===== config.mk =====
export PLATFORM = ihp-sg13g2
export DESIGN_NAME = pc_field_unit
export DESIGN_NICKNAME = d
export VERILOG_FILES = /design/src/rtl/pdp8_pkg.sv /design/src/rtl/edge_rise.sv /design/src/rtl/pc_field_unit.sv
export SDC_FILE = /design/constraint.sdc
export NUM_CORES = 1
export LEC_CHECK = 0
export ABC_AREA = 1
export BUFFER_PORTS_ARGS = -buffer_cell sg13g2_buf_2
export CAP_MARGIN = 20
export CORE_MARGIN = 20
export CORE_UTILIZATION = 47
export CTS_CLUSTER_SIZE = 4
export DETAILED_ROUTE_END_ITERATION = 6
export PLACE_DENSITY = 0.77
export SYNTH_ARGS = -nofsm -noshare
export SYNTH_HDL_FRONTEND = slang
export SYNTH_SLANG_ARGS = --single-unit

===== constraint.sdc =====
create_clock -name SYSCLK -period 1.15 [get_ports SYSCLK]
set_clock_uncertainty 0.1 [all_clocks]
set_input_delay 0.0575 -clock SYSCLK [delete_from_list [all_inputs] [get_ports SYSCLK]]
set_output_delay 0.0575 -clock SYSCLK [all_outputs]
set_load 0.01 [all_outputs]

===== src/rtl/pdp8_pkg.sv =====
// rtl/pdp8_pkg.sv - shared widths, reset vector and strobe indices for the PC/field unit
package pdp8_pkg;

    localparam int PDP8_WIDTH      = 12;
    localparam int PDP8_FIELD_BITS = 3;
    localparam logic [11:0] PDP8_RESET_VECTOR = 12'o0200;

    // Bit positions of the strobes inside the edge-detect vector.
    typedef enum int {
        STB_LD     = 0,
        STB_FETCH  = 1,
        STB_CK     = 2,
        STB_CDF    = 3,
        STB_CIF    = 4,
        STB_RMF    = 5,
        STB_INTACK = 6
    } strobe_e;

    localparam int NUM_STROBES = 7;

endpackage


===== src/rtl/edge_rise.sv =====
// rtl/edge_rise.sv - single-bit rising-edge detector with registered history
// Ports:
//   clk   - clock, rising edge
//   rst_n - asynchronous active-low reset, clears the history bit
//   d     - level input
//   rise  - high while d is high and was low on the previous clock
module edge_rise (
    input  logic clk,
    input  logic rst_n,
    input  logic d,
    output logic rise
);

    logic prev_q;
    logic prev_d;

    always_comb begin
        prev_d = d;
    end

    always_ff @(posedge clk or negedge rst_n) begin
        if (!rst_n) begin
            prev_q <= 1'b0;
        end else begin
            prev_q <= prev_d;
        end
    end

    // History clears in reset, so a level held through reset release
    // still produces one pulse on the first clock afterwards.
    assign rise = d & ~prev_q;

endmodule


===== src/rtl/pc_field_unit.sv =====
// rtl/pc_field_unit.sv - program counter and memory-field registers driven by edge strobes
// Ports:
//   SYSCLK, RESET            - clock, asynchronous active-low reset
//   IN, FLD                  - jump target, field operand for CDF/CIF
//   LD, FETCH, CK, LATCH     - PC strobes (LD > FETCH > CK), LATCH qualifies CK
//   CDF, CIF, RMF, INTACK    - field strobes
//   PC, PCLAT, PCLATIF       - current PC, PC/IF captured at fetch
//   IF, DF, IB, SF, INHIBIT  - field registers, save field, interrupt inhibit
module pc_field_unit
    import pdp8_pkg::*;
#(
    parameter int WIDTH      = PDP8_WIDTH,
    parameter int FIELD_BITS = PDP8_FIELD_BITS,
    parameter logic [WIDTH-1:0] RESET_VECTOR = WIDTH'(PDP8_RESET_VECTOR)
) (
    input  logic                    SYSCLK,
    input  logic                    RESET,
    input  logic [WIDTH-1:0]        IN,
    input  logic [FIELD_BITS-1:0]   FLD,
    input  logic                    LD,
    input  logic                    FETCH,
    input  logic                    CK,
    input  logic                    LATCH,
    input  logic                    CDF,
    input  logic                    CIF,
    input  logic                    RMF,
    input  logic                    INTACK,
    output logic [WIDTH-1:0]        PC,
    output logic [WIDTH-1:0]        PCLAT,
    output logic [FIELD_BITS-1:0]   IF,
    output logic [FIELD_BITS-1:0]   DF,
    output logic [FIELD_BITS-1:0]   IB,
    output logic [FIELD_BITS-1:0]   PCLATIF,
    output logic [2*FIELD_BITS-1:0] SF,
    output logic                    INHIBIT
);

    logic [NUM_STROBES-1:0] strobe_raw;
    logic [NUM_STROBES-1:0] stb;

    always_comb begin
        strobe_raw             = '0;
        strobe_raw[STB_LD]     = LD;
        strobe_raw[STB_FETCH]  = FETCH;
        strobe_raw[STB_CK]     = CK;
        strobe_raw[STB_CDF]    = CDF;
        strobe_raw[STB_CIF]    = CIF;
        strobe_raw[STB_RMF]    = RMF;
        strobe_raw[STB_INTACK] = INTACK;
    end

    for (genvar g = 0; g < NUM_STROBES; g++) begin : g_edge
        edge_rise u_edge (
            .clk   (SYSCLK),
            .rst_n (RESET),
            .d     (strobe_raw[g]),
            .rise  (stb[g])
        );
    end

    logic [WIDTH-1:0]        pc_q, pc_d;
    logic [WIDTH-1:0]        pclat_q, pclat_d;
    logic [FIELD_BITS-1:0]   pclatif_q, pclatif_d;
    logic [FIELD_BITS-1:0]   if_q, if_d;
    logic [FIELD_BITS-1:0]   df_q, df_d;
    logic [FIELD_BITS-1:0]   ib_q, ib_d;
    logic [2*FIELD_BITS-1:0] sf_q, sf_d;
    logic                    inhibit_q, inhibit_d;

    always_comb begin
        pc_d      = pc_q;
        pclat_d   = pclat_q;
        pclatif_d = pclatif_q;
        if_d      = if_q;
        df_d      = df_q;
        ib_d      = ib_q;
        sf_d      = sf_q;
        inhibit_d = inhibit_q;

        // PC path: lower-priority edges in the same cycle are dropped.
        if (stb[STB_LD]) begin
            pc_d = IN;
        end else if (stb[STB_FETCH]) begin
            pclat_d   = pc_q;
            pclatif_d = if_q;
            pc_d      = pc_q + 1'b1;
        end else if (stb[STB_CK]) begin
            if (LATCH) begin
                pclat_d   = pc_q;
                pclatif_d = if_q;
            end
            pc_d = pc_q + 1'b1;
        end

        // Field path: INTACK wins outright; otherwise the jump commits the
        // pending IB into IF, and a same-cycle CIF/RMF re-arms the inhibit.
        // Explicit FLD operands (CIF/CDF) take precedence over RMF restore.
        if (stb[STB_INTACK]) begin
            sf_d      = {if_q, df_q};
            if_d      = '0;
            ib_d      = '0;
            df_d      = '0;
            inhibit_d = 1'b0;
        end else begin
            if (stb[STB_LD]) begin
                if_d      = ib_q;
                inhibit_d = 1'b0;
            end
            if (stb[STB_RMF]) begin
                ib_d      = sf_q[2*FIELD_BITS-1:FIELD_BITS];
                df_d      = sf_q[FIELD_BITS-1:0];
                inhibit_d = 1'b1;
            end
            if (stb[STB_CIF]) begin
                ib_d      = FLD;
                inhibit_d = 1'b1;
            end
            if (stb[STB_CDF]) begin
                df_d = FLD;
            end
        end
    end

    always_ff @(posedge SYSCLK or negedge RESET) begin
        if (!RESET) begin
            pc_q      <= RESET_VECTOR;
            pclat_q   <= '0;
            pclatif_q <= '0;
            if_q      <= '0;
            df_q      <= '0;
            ib_q      <= '0;
            sf_q      <= '0;
            inhibit_q <= 1'b0;
        end else begin
            pc_q      <= pc_d;
            pclat_q   <= pclat_d;
            pclatif_q <= pclatif_d;
            if_q      <= if_d;
            df_q      <= df_d;
            ib_q      <= ib_d;
            sf_q      <= sf_d;
            inhibit_q <= inhibit_d;
        end
    end

    assign PC      = pc_q;
    assign PCLAT   = pclat_q;
    assign PCLATIF = pclatif_q;
    assign IF      = if_q;
    assign DF      = df_q;
    assign IB      = ib_q;
    assign SF      = sf_q;
    assign INHIBIT = inhibit_q;

endmodule


==> impl_results.md, run 1 <==
* Clock tree from TritonCTS: done
* Vias in the first global route at around 2.1k
* Hold Path Stages at 5
* Yosys cell types at 24
* VDD IR max at just over 7000 uV
* Core area at 0.00797 mm2
* Worst Hold Path EP: DF[0]
* RR Startpoint: PC[1]
* Final Non-Filler Cells at 380
* Max Freq at just under 800 MHz
* Worst path bufs/invs at 1
* First-pass GRT wire length at around 14 mm
* RSZ-0062 raised after global routing: true
* Hold Slack at between 20 and 25 ps
* Tcrit/Tclk final at 1.10
* Cell Chain, Critical Path: nand2_2 -> nor3_2 -> nand4_1 -> buf_1 -> nor2_2 -> nor2_2 -> nor3_2 -> a21oi_1 -> o21ai_1
* Final ANT Viol Nets at 0
* CP max stage cell: dfrbpq_2
* Layout area overhead at 37.6%
* Port bufs at 67
* Antenna violations before repair at 0
* Hold Crit Class: input port to flop
* Number of synthesis warnings at 1
* Mean post-synth cell area at 16.7 um2
* Die H at 132 um
* Crit path depth at 9
* HPWL Detailed at ~6.9 mm
* Drt via density at between 5 and 6
* # Max-Cap Violations at 0
* Max clock buf depth at 2
* Slowest stage delay, CP at 200 ps
* Post-Route WL at 9.01 mm
* Gpl congestion at about 0.51
* Final TNS setup at -373 ps
* Vias at 2097
* Overflow after GRT at 0
* Reg-to-reg slack, setup at -120 ps
* Yosys reg bits at 50
* DRC errors left at 0
* Synth top area cells: dfrbpq_1 (61%), nand2_1 (7.8%), o21ai_1 (7.3%)
* Crit path max fanout at 2
* CTS sink count at 50
* Final Max Tran Viols at 0
* H-tree depth at 3
* Setup WS post-layout at -116 ps
* Crit start category: flop
* Worst Min Path Start: FLD[0]
* Worst slew margin at 0.913
* Fin nets at 400
* Register area at roughly 0.0025 mm2
* Max-fanout violation count at 0
* Die W at 132 um
* Layout fillers at 400
* GRT Overall Usage at 0.0714
* Least-Margin Pin Slew at 218 ps
* Area of the multi-input gates at ~0.0014 mm2
* Lkg Pwr at approximately 190 nW
* Reg2reg end: PC[8]
* Root Driver: buf_4
* Io pins at 68
* Placed cell areas at 0.00487 mm2
* CTS clk-pin slew, worst paths at approximately 50 ps
* Largest net degree at the start of global routing at 9
* Placed Cells incl. Taps at between 300 and 400
* Failing checks: setup timing
* Top-area cell type share of the netlist area at 0.612
* Most frequent cells in the layout: buf_2 (74), dfrbpq_1 (47), nand2_1 (39), inv_1 (33), o21ai_1 (32)
* Die area at ~0.017 mm2
* Sequential-to-total area share from yosys stat at 0.612
* R2r worst-path depth at 9
* Clock latency on the worst-skew pair at approximately 230 ps
* Ratio of cells with drive above 1 in the final layout at 0.308
* CTS Buf Count at 9
* Cell taking the most area after synthesis: dfrbpq_1
* Critical path endpoint category: flop
* Setup violations, final at 5
* Power Density at ~790 mW/mm2
* Place WS at -97.9 ps
* Initial Utilization at 0.502
* Worst path required time at between 1000 and 1500 ps
* Syn Inst Count at 239
* Wirelength per Cell at 23.7 um
* Post-Layout Inst Area at around 0.0055 mm2
* Worst path top cell family by delay: simple AND/OR/NAND/NOR gates
* Setup CP Type: flop to flop
* Status: finished, violations left
* Synth Net Count at approximately 260
* Tmin final at approximately 1300 ps
* Synthesized area at between 0.004 and 0.005 mm2
* Arr. time, crit path at between 1000 and 1500 ps
* Final Hold Viols at 0
* Pre-antenna DRT Iters at 4
* Most common cell after layout, fill and taps aside: buf_2
* Site Rows at 23
* Antenna Cells at 0
* N_taps at 0
* DR iter-0 viols at 93
==> timing repair <==
action / 4_1_cts / 5_1_grt
setup buffers: 3 / 3
resized for setup: 7 / 13
hold endpoints to repair: 24 / 0
endpoints found under the setup margin: 8 / 24
pin swaps: 4 / 2
hold buffers: 21 / 0
==> report_power, final <==
part | internal (mW) | switching, mW | total, mW
clock | 0.314 | 0.382 | 0.696
combinational | 0.392 | 0.434 | 0.826
sequential | 2.71 | 0.120 | 2.83
==> how the worst max path moves through the flow <==
stage          startpoint     end  slack (ps)
6_report            PC[1]   PC[8]        -120
5_1_grt             PC[1]   PC[9]        -180
4_1_cts             PC[1]  PC[11]         -90
3_5_place_dp        PC[1]  PC[11]        -100
3_3_place_gp        PC[1]  PC[11]         -30
2_1_floorplan       PC[0]  PC[11]         -40
==> per-stage QoR <==
step	util	power, mW
detailed placement	0.611	3.62
floorplan	-	3.18
CTS	0.682	4.36
global placement	0.611	3.58
finish	0.691	4.35
global route	0.691	4.54
==> cell type report <==
class	instances	share of cell area
sequential	50	0.446
multi-input combinational	151	0.247
timing repair buffer	131	0.243
inverter	32	0.0339
clock buffer	10	0.0250
clock inverter	6	0.00593
==> tightest hold or removal path, stage by stage <==
cell and delay, ps:
buf_2 60, inv_1 50, a21oi_1 70, nand2_1 40
o21ai_1 40
==> cells in the mapped netlist (all sizes together) <==
library cell and n:
a21oi 14, a221oi 1, a22oi 2, and2 1, buf 6, dfrbpq 50
inv 32, mux2 1, nand2 44, nand2b 2, nand3 16, nand3b 1
nand4 2, nor2 23, nor2b 6, nor3 5, o21ai 32, xnor2 1
==> cells by family (layout without fill, tap and decap cells) <==
| group | count (synthesis) | after routing | share of synthesized area |
|---|---|---|---|
| compound gates | 49 | 49 | 0.113 |
| buf+inv | 38 | 179 | 0.0621 |
| simple gates | 100 | 100 | 0.204 |
| flops | 50 | 50 | 0.612 |
| xor+xnor | 1 | 1 | 0.00363 |
| mux | 1 | 1 | 0.00499 |
==> layer usage <==
metal | track usage | wire length (um) | vias to the layer above
Metal1 | - | - | 1095
Metal4 | 0 | 292 | 2
Metal3 | 0.109 | 3870 | 62
Metal5 | 0 | 7 | -
Metal2 | 0.186 | 4840 | 938
==> sequential cells by signal (all words and copies together), names as in the netlist <==
signal	count
PCLAT	12
PC	12
g_edge.u_edge.prev_q	7
SF	6
DF	3
IB	3
IF	3
PCLATIF	3
INHIBIT	1
(Power assumes the default switching activity.)
==> inputs of run 2 (changes only) <==
Settings changed: PLACE_DENSITY 0.77 to 0.75.
==> run 2 against run 1 <==
Effect of this change: the flow still finishes with violations (setup timing); core utilization is 0.41 points lower; first-iteration DRC count is 4.3% higher; maximum frequency is 1.0% higher; hold slack worse by 1.5 ps; register-to-register slack hardly changed; critical endpoint unchanged; highest routed layer is now Metal4.
==> impl_results.md, run 2 (synthesis gave the netlist of run 1 again) <==
* Status: finished, violations left
* Failing checks: setup timing
* Final Hold Viols at 0
* Max Freq at about 800 MHz
* DRT Metal2 WL at about 4.5 mm
* Io pins at just under 70
* Clock tree from TritonCTS: done
* Slowest stage delay, CP at around 200 ps
* CP most frequent cell: nor3_2
* Antenna violations before repair at 0
* Worst path required time at roughly 1200 ps
* Root Driver: buf_4
* Most frequent cells in the layout: buf_2 (76), dfrbpq_1 (47), nand2_1 (42), inv_1 (33), o21ai_1 (32)
* Die area at around 0.017 mm2
* Core area at approximately 0.008 mm2
* Setup violations, final at 4
* Layout area overhead at 36.8%
* DRC errors left at 0
* Worst path top cell family by delay: simple AND/OR/NAND/NOR gates
* Hold Slack at ~19 ps
* RSZ-0062 raised after global routing: true
* Final Non-Filler Cells at 380
* Tmin final at between 1000 and 1500 ps
* R2r worst-path depth at 9
* RR Startpoint: PC[1]
* DR iter-0 viols at between 90 and 100
* GRT Overall Usage at 0.0676
* Final Max Tran Viols at 0
* CTS Buf Count at 9
* Hold Path Stages at 5
* Ratio of cells with drive above 1 in the final layout at 0.282
* Antenna Cells at 0
* Place WS at -73.4 ps
* Wirelength per Cell at 22.7 um
* Least-Margin Pin Slew at about 240 ps
* CTS sink count at 50
* Worst Min Path Start: FLD[0]
* Die W at between 100 and 150 um
* Critical path endpoint category: flop
* Placed Cells incl. Taps at between 300 and 400
* CTS clk-pin slew, worst paths at about 50 ps
* Gpl congestion at ~0.5
* Max-fanout violation count at 0
* Cell Chain, Critical Path: nand2_2 -> nor3_2 -> nand4_1 -> buf_1 -> nor2_2 -> nor2_1 -> nor3_2 -> a21oi_2 -> o21ai_1
* Port bufs at between 60 and 70
* Crit path max fanout at 2
* CP max stage cell: dfrbpq_2
* Die H at 132 um
* N_taps at 0
* Post-Route WL at between 8 and 9 mm
* Reg-to-reg slack, setup at -100 ps
* Worst path bufs/invs at 1
* Vias at roughly 2.0k
* Arr. time, crit path at 1260 ps
* Internal power at 3.40 mW
* Comb power frac at 0.186
* Max clock buf depth at 2
* Setup CP Type: flop to flop
* Final ANT Viol Nets at 0
* Reg2reg end: PC[8]
* Fin nets at approximately 400
* Sequential power share at 0.659
* Routed wl Metal3 at between 3 and 4 mm
* Power Density at 786 mW/mm2
* Clock share of power at 0.156
* HPWL Detailed at just under 7 mm
* Metal4 wire length at 250 um
* Drt via density at 5.37
* Clock latency on the worst-skew pair at roughly 220 ps
* Crit start category: flop
* First-pass GRT wire length at about 13 mm
* Tcrit/Tclk final at 1.09
* Largest net degree at the start of global routing at 9
* Final TNS setup at -347 ps
* Initial Utilization at 0.502
* Worst Hold Path EP: DF[0]
* Site Rows at 23
* Switching power at between 0.8 and 0.9 mW
* Hold Crit Class: input port to flop
* # Max-Cap Violations at 0
* Most common cell after layout, fill and taps aside: buf_2
* Pre-antenna DRT Iters at 4
* VDD IR max at ~6000 uV
* Lkg Pwr at just under 200 nW
* Net Sw Frac at 0.209
* Setup WS post-layout at -103 ps
* Overflow after GRT at 0
* Vias in the first global route at 2068
* Crit path depth at 9
* Worst slew margin at 0.903
* H-tree depth at 3
==> run 2: cell count changes in the layout (fill, tap and decap cells not counted) <==
cell and delta:
a21oi_1 -1, nand2_1 +3, dlygate4sd3_1 +1, nand2b_1 +1
nor2_1 +3, nor2b_1 +3, nor2_2 -3, buf_2 +2
nor2b_2 -3, nand2b_2 -1, buf_4 -4, buf_8 +1
nand2_2 -3, a21oi_2 +1
==> run 2: layout make-up <==
cell class,count,area [um2]
fill,400,2500
multi-input combinational,151,1330
timing repair buffer,132,1340
clock inverter,6,32.7
clock buffer,9,131
inverter,32,187
sequential,50,2450
==> run 2: through the flow <==
step / area [um2] / power, mW / utilization
2_1_floorplan: 4010 / 3.18 / -
3_3_place_gp: 4860 / 3.58 / 0.609
3_5_place_dp: 4860 / 3.61 / 0.609
4_1_cts: 5420 / 4.33 / 0.679
5_1_grt: 5470 / 4.49 / 0.687
6_report: 5470 / 4.30 / 0.687
==> run 2: timing repair <==
| item | 4_1_cts | 5_1_grt |
|---|---|---|
| setup endpoints to repair | 18 | 23 |
| endpoints found under the hold margin | 24 | 0 |
| resized for setup | 1 | 12 |
| cloned | 0 | 0 |
| hold buffers | 22 | 0 |
| setup buffers | 3 | 3 |
| pin swaps | 3 | 2 |
==> run 2: how the worst max path moves through the flow <==
stage / startpoint / end / slack [ps]
6_report: PC[1] / PC[8] / -100
5_1_grt: PC[1] / PC[11] / -160
4_1_cts: PC[1] / PC[8] / -60
3_5_place_dp: PC[1] / PC[11] / -70
3_3_place_gp: PC[1] / PC[11] / -30
2_1_floorplan: PC[0] / PC[11] / -40
==> run 2: power groups by stage <==
stage | combinational, mW | sequential (mW) | clock [mW]
floorplan | 0.279 | 2.90 | 0
global placement | 0.729 | 2.85 | 0
detailed placement | 0.748 | 2.86 | 0
CTS | 0.803 | 2.83 | 0.691
global route | 0.893 | 2.85 | 0.744
finish | 0.799 | 2.83 | 0.669
==> run 2: routing by layer <==
layer   GRT usage  vias to the layer above  part of all wire
Metal1          -                     1100                 -
Metal2      0.174                      897              0.53
Metal3      0.105                       42              0.45
Metal4          0                        0             0.029
Metal5          0                        -                 0
==> run 2: worst min-delay path, stage by stage <==
cell	delay (ps)
buf_2	60
inv_1	50
a21oi_1	60
nand2_1	40
o21ai_1	40
==> inputs of run 3 (changes only) <==
Settings changed: CORE_UTILIZATION 47 to 52, PLACE_DENSITY 0.75 to 0.79, SETUP_SLACK_MARGIN set to 0.15, TNS_END_PERCENT set to 1.
Clock period 1.15 ns to 1.2 ns, I/O delays scaled along.
==> run 3 against run 2 <==
Effect of this change: maximum frequency up 3.0%; final cell count down 3.2%; the flow still finishes with violations (setup timing); critical endpoint unchanged; worst setup slack better by 86 ps; sequential share of layout area up 0.62 points; clock power down 0.9%; first-iteration DRC count down 7.2%; register-to-register slack better by 90 ps; combinational power down 6.5%.
==> impl_results.md, run 3 (synthesis gave the netlist of run 1 again) <==
* Status: finished, violations left
* Failing checks: setup timing
* Die H at 128 um
* Overflow after GRT at 0
* Reg-to-reg slack, setup at -20 ps
* First-pass GRT wire length at approximately 13 mm
* Max-fanout violation count at 0
* Hold Slack at 14.2 ps
* Ratio of cells with drive above 1 in the final layout at 0.299
* Clock latency on the worst-skew pair at about 230 ps
* Layout area overhead at 35.0%
* Final Hold Viols at 0
* CTS clk-pin slew, worst paths at 50 ps
* Crit start category: flop
* Pre-antenna DRT Iters at 4
* Lkg Pwr at 157 nW
* Fin nets at approximately 390
* Setup crit start: PC[1]
* Hold Path Stages at 5
* Switching power at around 0.87 mW
* Final Max Tran Viols at 0
* Reg2reg end: PC[8]
* Crit path depth at 9
* Port bufs at 67
* Initial Utilization at 0.551
* Io pins at 68
* Arr. time, crit path at 1220 ps
* R2r worst-path depth at 9
* CTS Buf Count at 9
* Die W at around 130 um
* Most frequent cells in the layout: buf_2 (73), dfrbpq_1 (47), nand2_1 (42), inv_1 (34), o21ai_1 (32)
* Register area at 0.00245 mm2
* Setup WS post-layout at -17.0 ps
* Cell Chain, Critical Path: nand2_2 -> nor3_2 -> nand4_1 -> buf_1 -> nor2_1 -> nor2_1 -> nor3_2 -> a21oi_1 -> o21ai_1
* Tcrit/Tclk final at 1.01
* Worst slew margin at 0.915
* DR iter-0 viols at 90
* Least-Margin Pin Slew at roughly 210 ps
* Core area at about 0.0073 mm2
* Most common cell after layout, fill and taps aside: buf_2
* Antenna violations before repair at 0
* Site Rows at 22
* RSZ-0062 raised after global routing: true
* Area of the multi-input gates at 0.00135 mm2
* Comb power frac at 0.181
* Die area at roughly 0.016 mm2
* RR Startpoint: PC[1]
* Setup violations, final at 2
* Largest net degree at the start of global routing at 9
* DRT Metal2 WL at about 4.6 mm
* Internal power at between 3 and 4 mW
* Wirelength per Cell at between 20 and 25 um
* Max clock buf depth at 2
* VDD IR max at between 9000 and 10000 uV
* N_taps at 0
* Max Freq at 822 MHz
* Worst path required time at roughly 1200 ps
* Clock share of power at 0.161
* HPWL Detailed at 6.46 mm
* Net Sw Frac at 0.211
* Setup CP Type: flop to flop
* CP max stage cell: dfrbpq_2
* Crit path capture: PC[8]
* Final ANT Viol Nets at 0
* Layout fillers at 326
* Worst path top cell family by delay: simple AND/OR/NAND/NOR gates
* Final Non-Filler Cells at about 370
* Hold Crit Class: input port to flop
* Power Density at 764 mW/mm2
* Routed wl Metal3 at 3.54 mm
* Sequential power share at 0.658
* Antenna Cells at 0
* H-tree depth at 3
* Slowest stage delay, CP at roughly 200 ps
* Vias at 1976
* Drt via density at between 5 and 6
* DRC errors left at 0
* Worst path bufs/invs at 1
* Post-Route WL at 8.29 mm
* Metal4 wire length at around 160 um
* Vias in the first global route at 2024
* Critical path endpoint category: flop
* # Max-Cap Violations at 0
* Clock tree from TritonCTS: done
* CTS sink count at 50
* Place WS at -2.88 ps
* GRT Overall Usage at 0.0705
* Tmin final at about 1200 ps
* Gpl congestion at between 0.5 and 0.6
* Root Driver: buf_4
* Crit path max fanout at 3
* Placed Cells incl. Taps at 330
## run 3: power by group through the flow
stage / Sequential [mW] / Clock, mW / Combinational [mW]
after floorplan: 2.78 / 0 / 0.267
after global placement: 2.74 / 0 / 0.676
after detailed placement: 2.74 / 0 / 0.695
after CTS: 2.72 / 0.681 / 0.738
after global routing: 2.74 / 0.744 / 0.831
final: 2.72 / 0.663 / 0.747
## run 3: how the worst min path moves through the flow
stage,from,to,slack (ps)
2_1_floorplan,LD,g_edge[0].u_edge.prev_q,-8
3_3_place_gp,CIF,g_edge[4].u_edge.prev_q,60
3_5_place_dp,CIF,g_edge[4].u_edge.prev_q,60
4_1_cts,FLD[0],IB[0],7
5_1_grt,FLD[0],IB[0],8
6_report,FLD[0],IB[0],10
## run 3: layout make-up
type | instances | area share
multi-input combinational | 151 | 0.250
sequential | 50 | 0.455
clock buffer | 10 | 0.0255
inverter | 32 | 0.0343
clock inverter | 6 | 0.00605
timing repair buffer | 119 | 0.230
## run 3: layer usage
metal,part of all wire,global-route usage,up-vias
Metal3,0.43,0.106,31
Metal2,0.55,0.186,883
Metal1,-,-,1062
Metal4,0.020,0,0
Metal5,0,0,-
## run 3: per-stage QoR
step | util | power (mW) | setup TNS, ps | cell area [um2]
after global placement | 0.659 | 3.41 | 0 | 4780
after floorplan | - | 3.05 | 0 | 4010
after CTS | 0.730 | 4.13 | 0 | 5310
after detailed placement | 0.659 | 3.44 | -2.88 | 4780
after global routing | 0.743 | 4.31 | -424 | 5400
final | 0.743 | 4.13 | -28.0 | 5400
## run 3: worst register-to-register path: stages (launching register included)
cell	delay, ps
dfrbpq_2	200
nand2_2	60
nor3_2	90
nand4_1	170
buf_1	120
nor2_1	90
nor2_1	60
nor3_2	70
a21oi_1	50
o21ai_1	80
## run 3: what timing repair did
action	CTS	global route
hold buffers	21	0
endpoints found under the setup margin	22	34
resized for setup	0	20
pin swaps	1	0
setup buffers	1	0
endpoints found under the hold margin	25	0
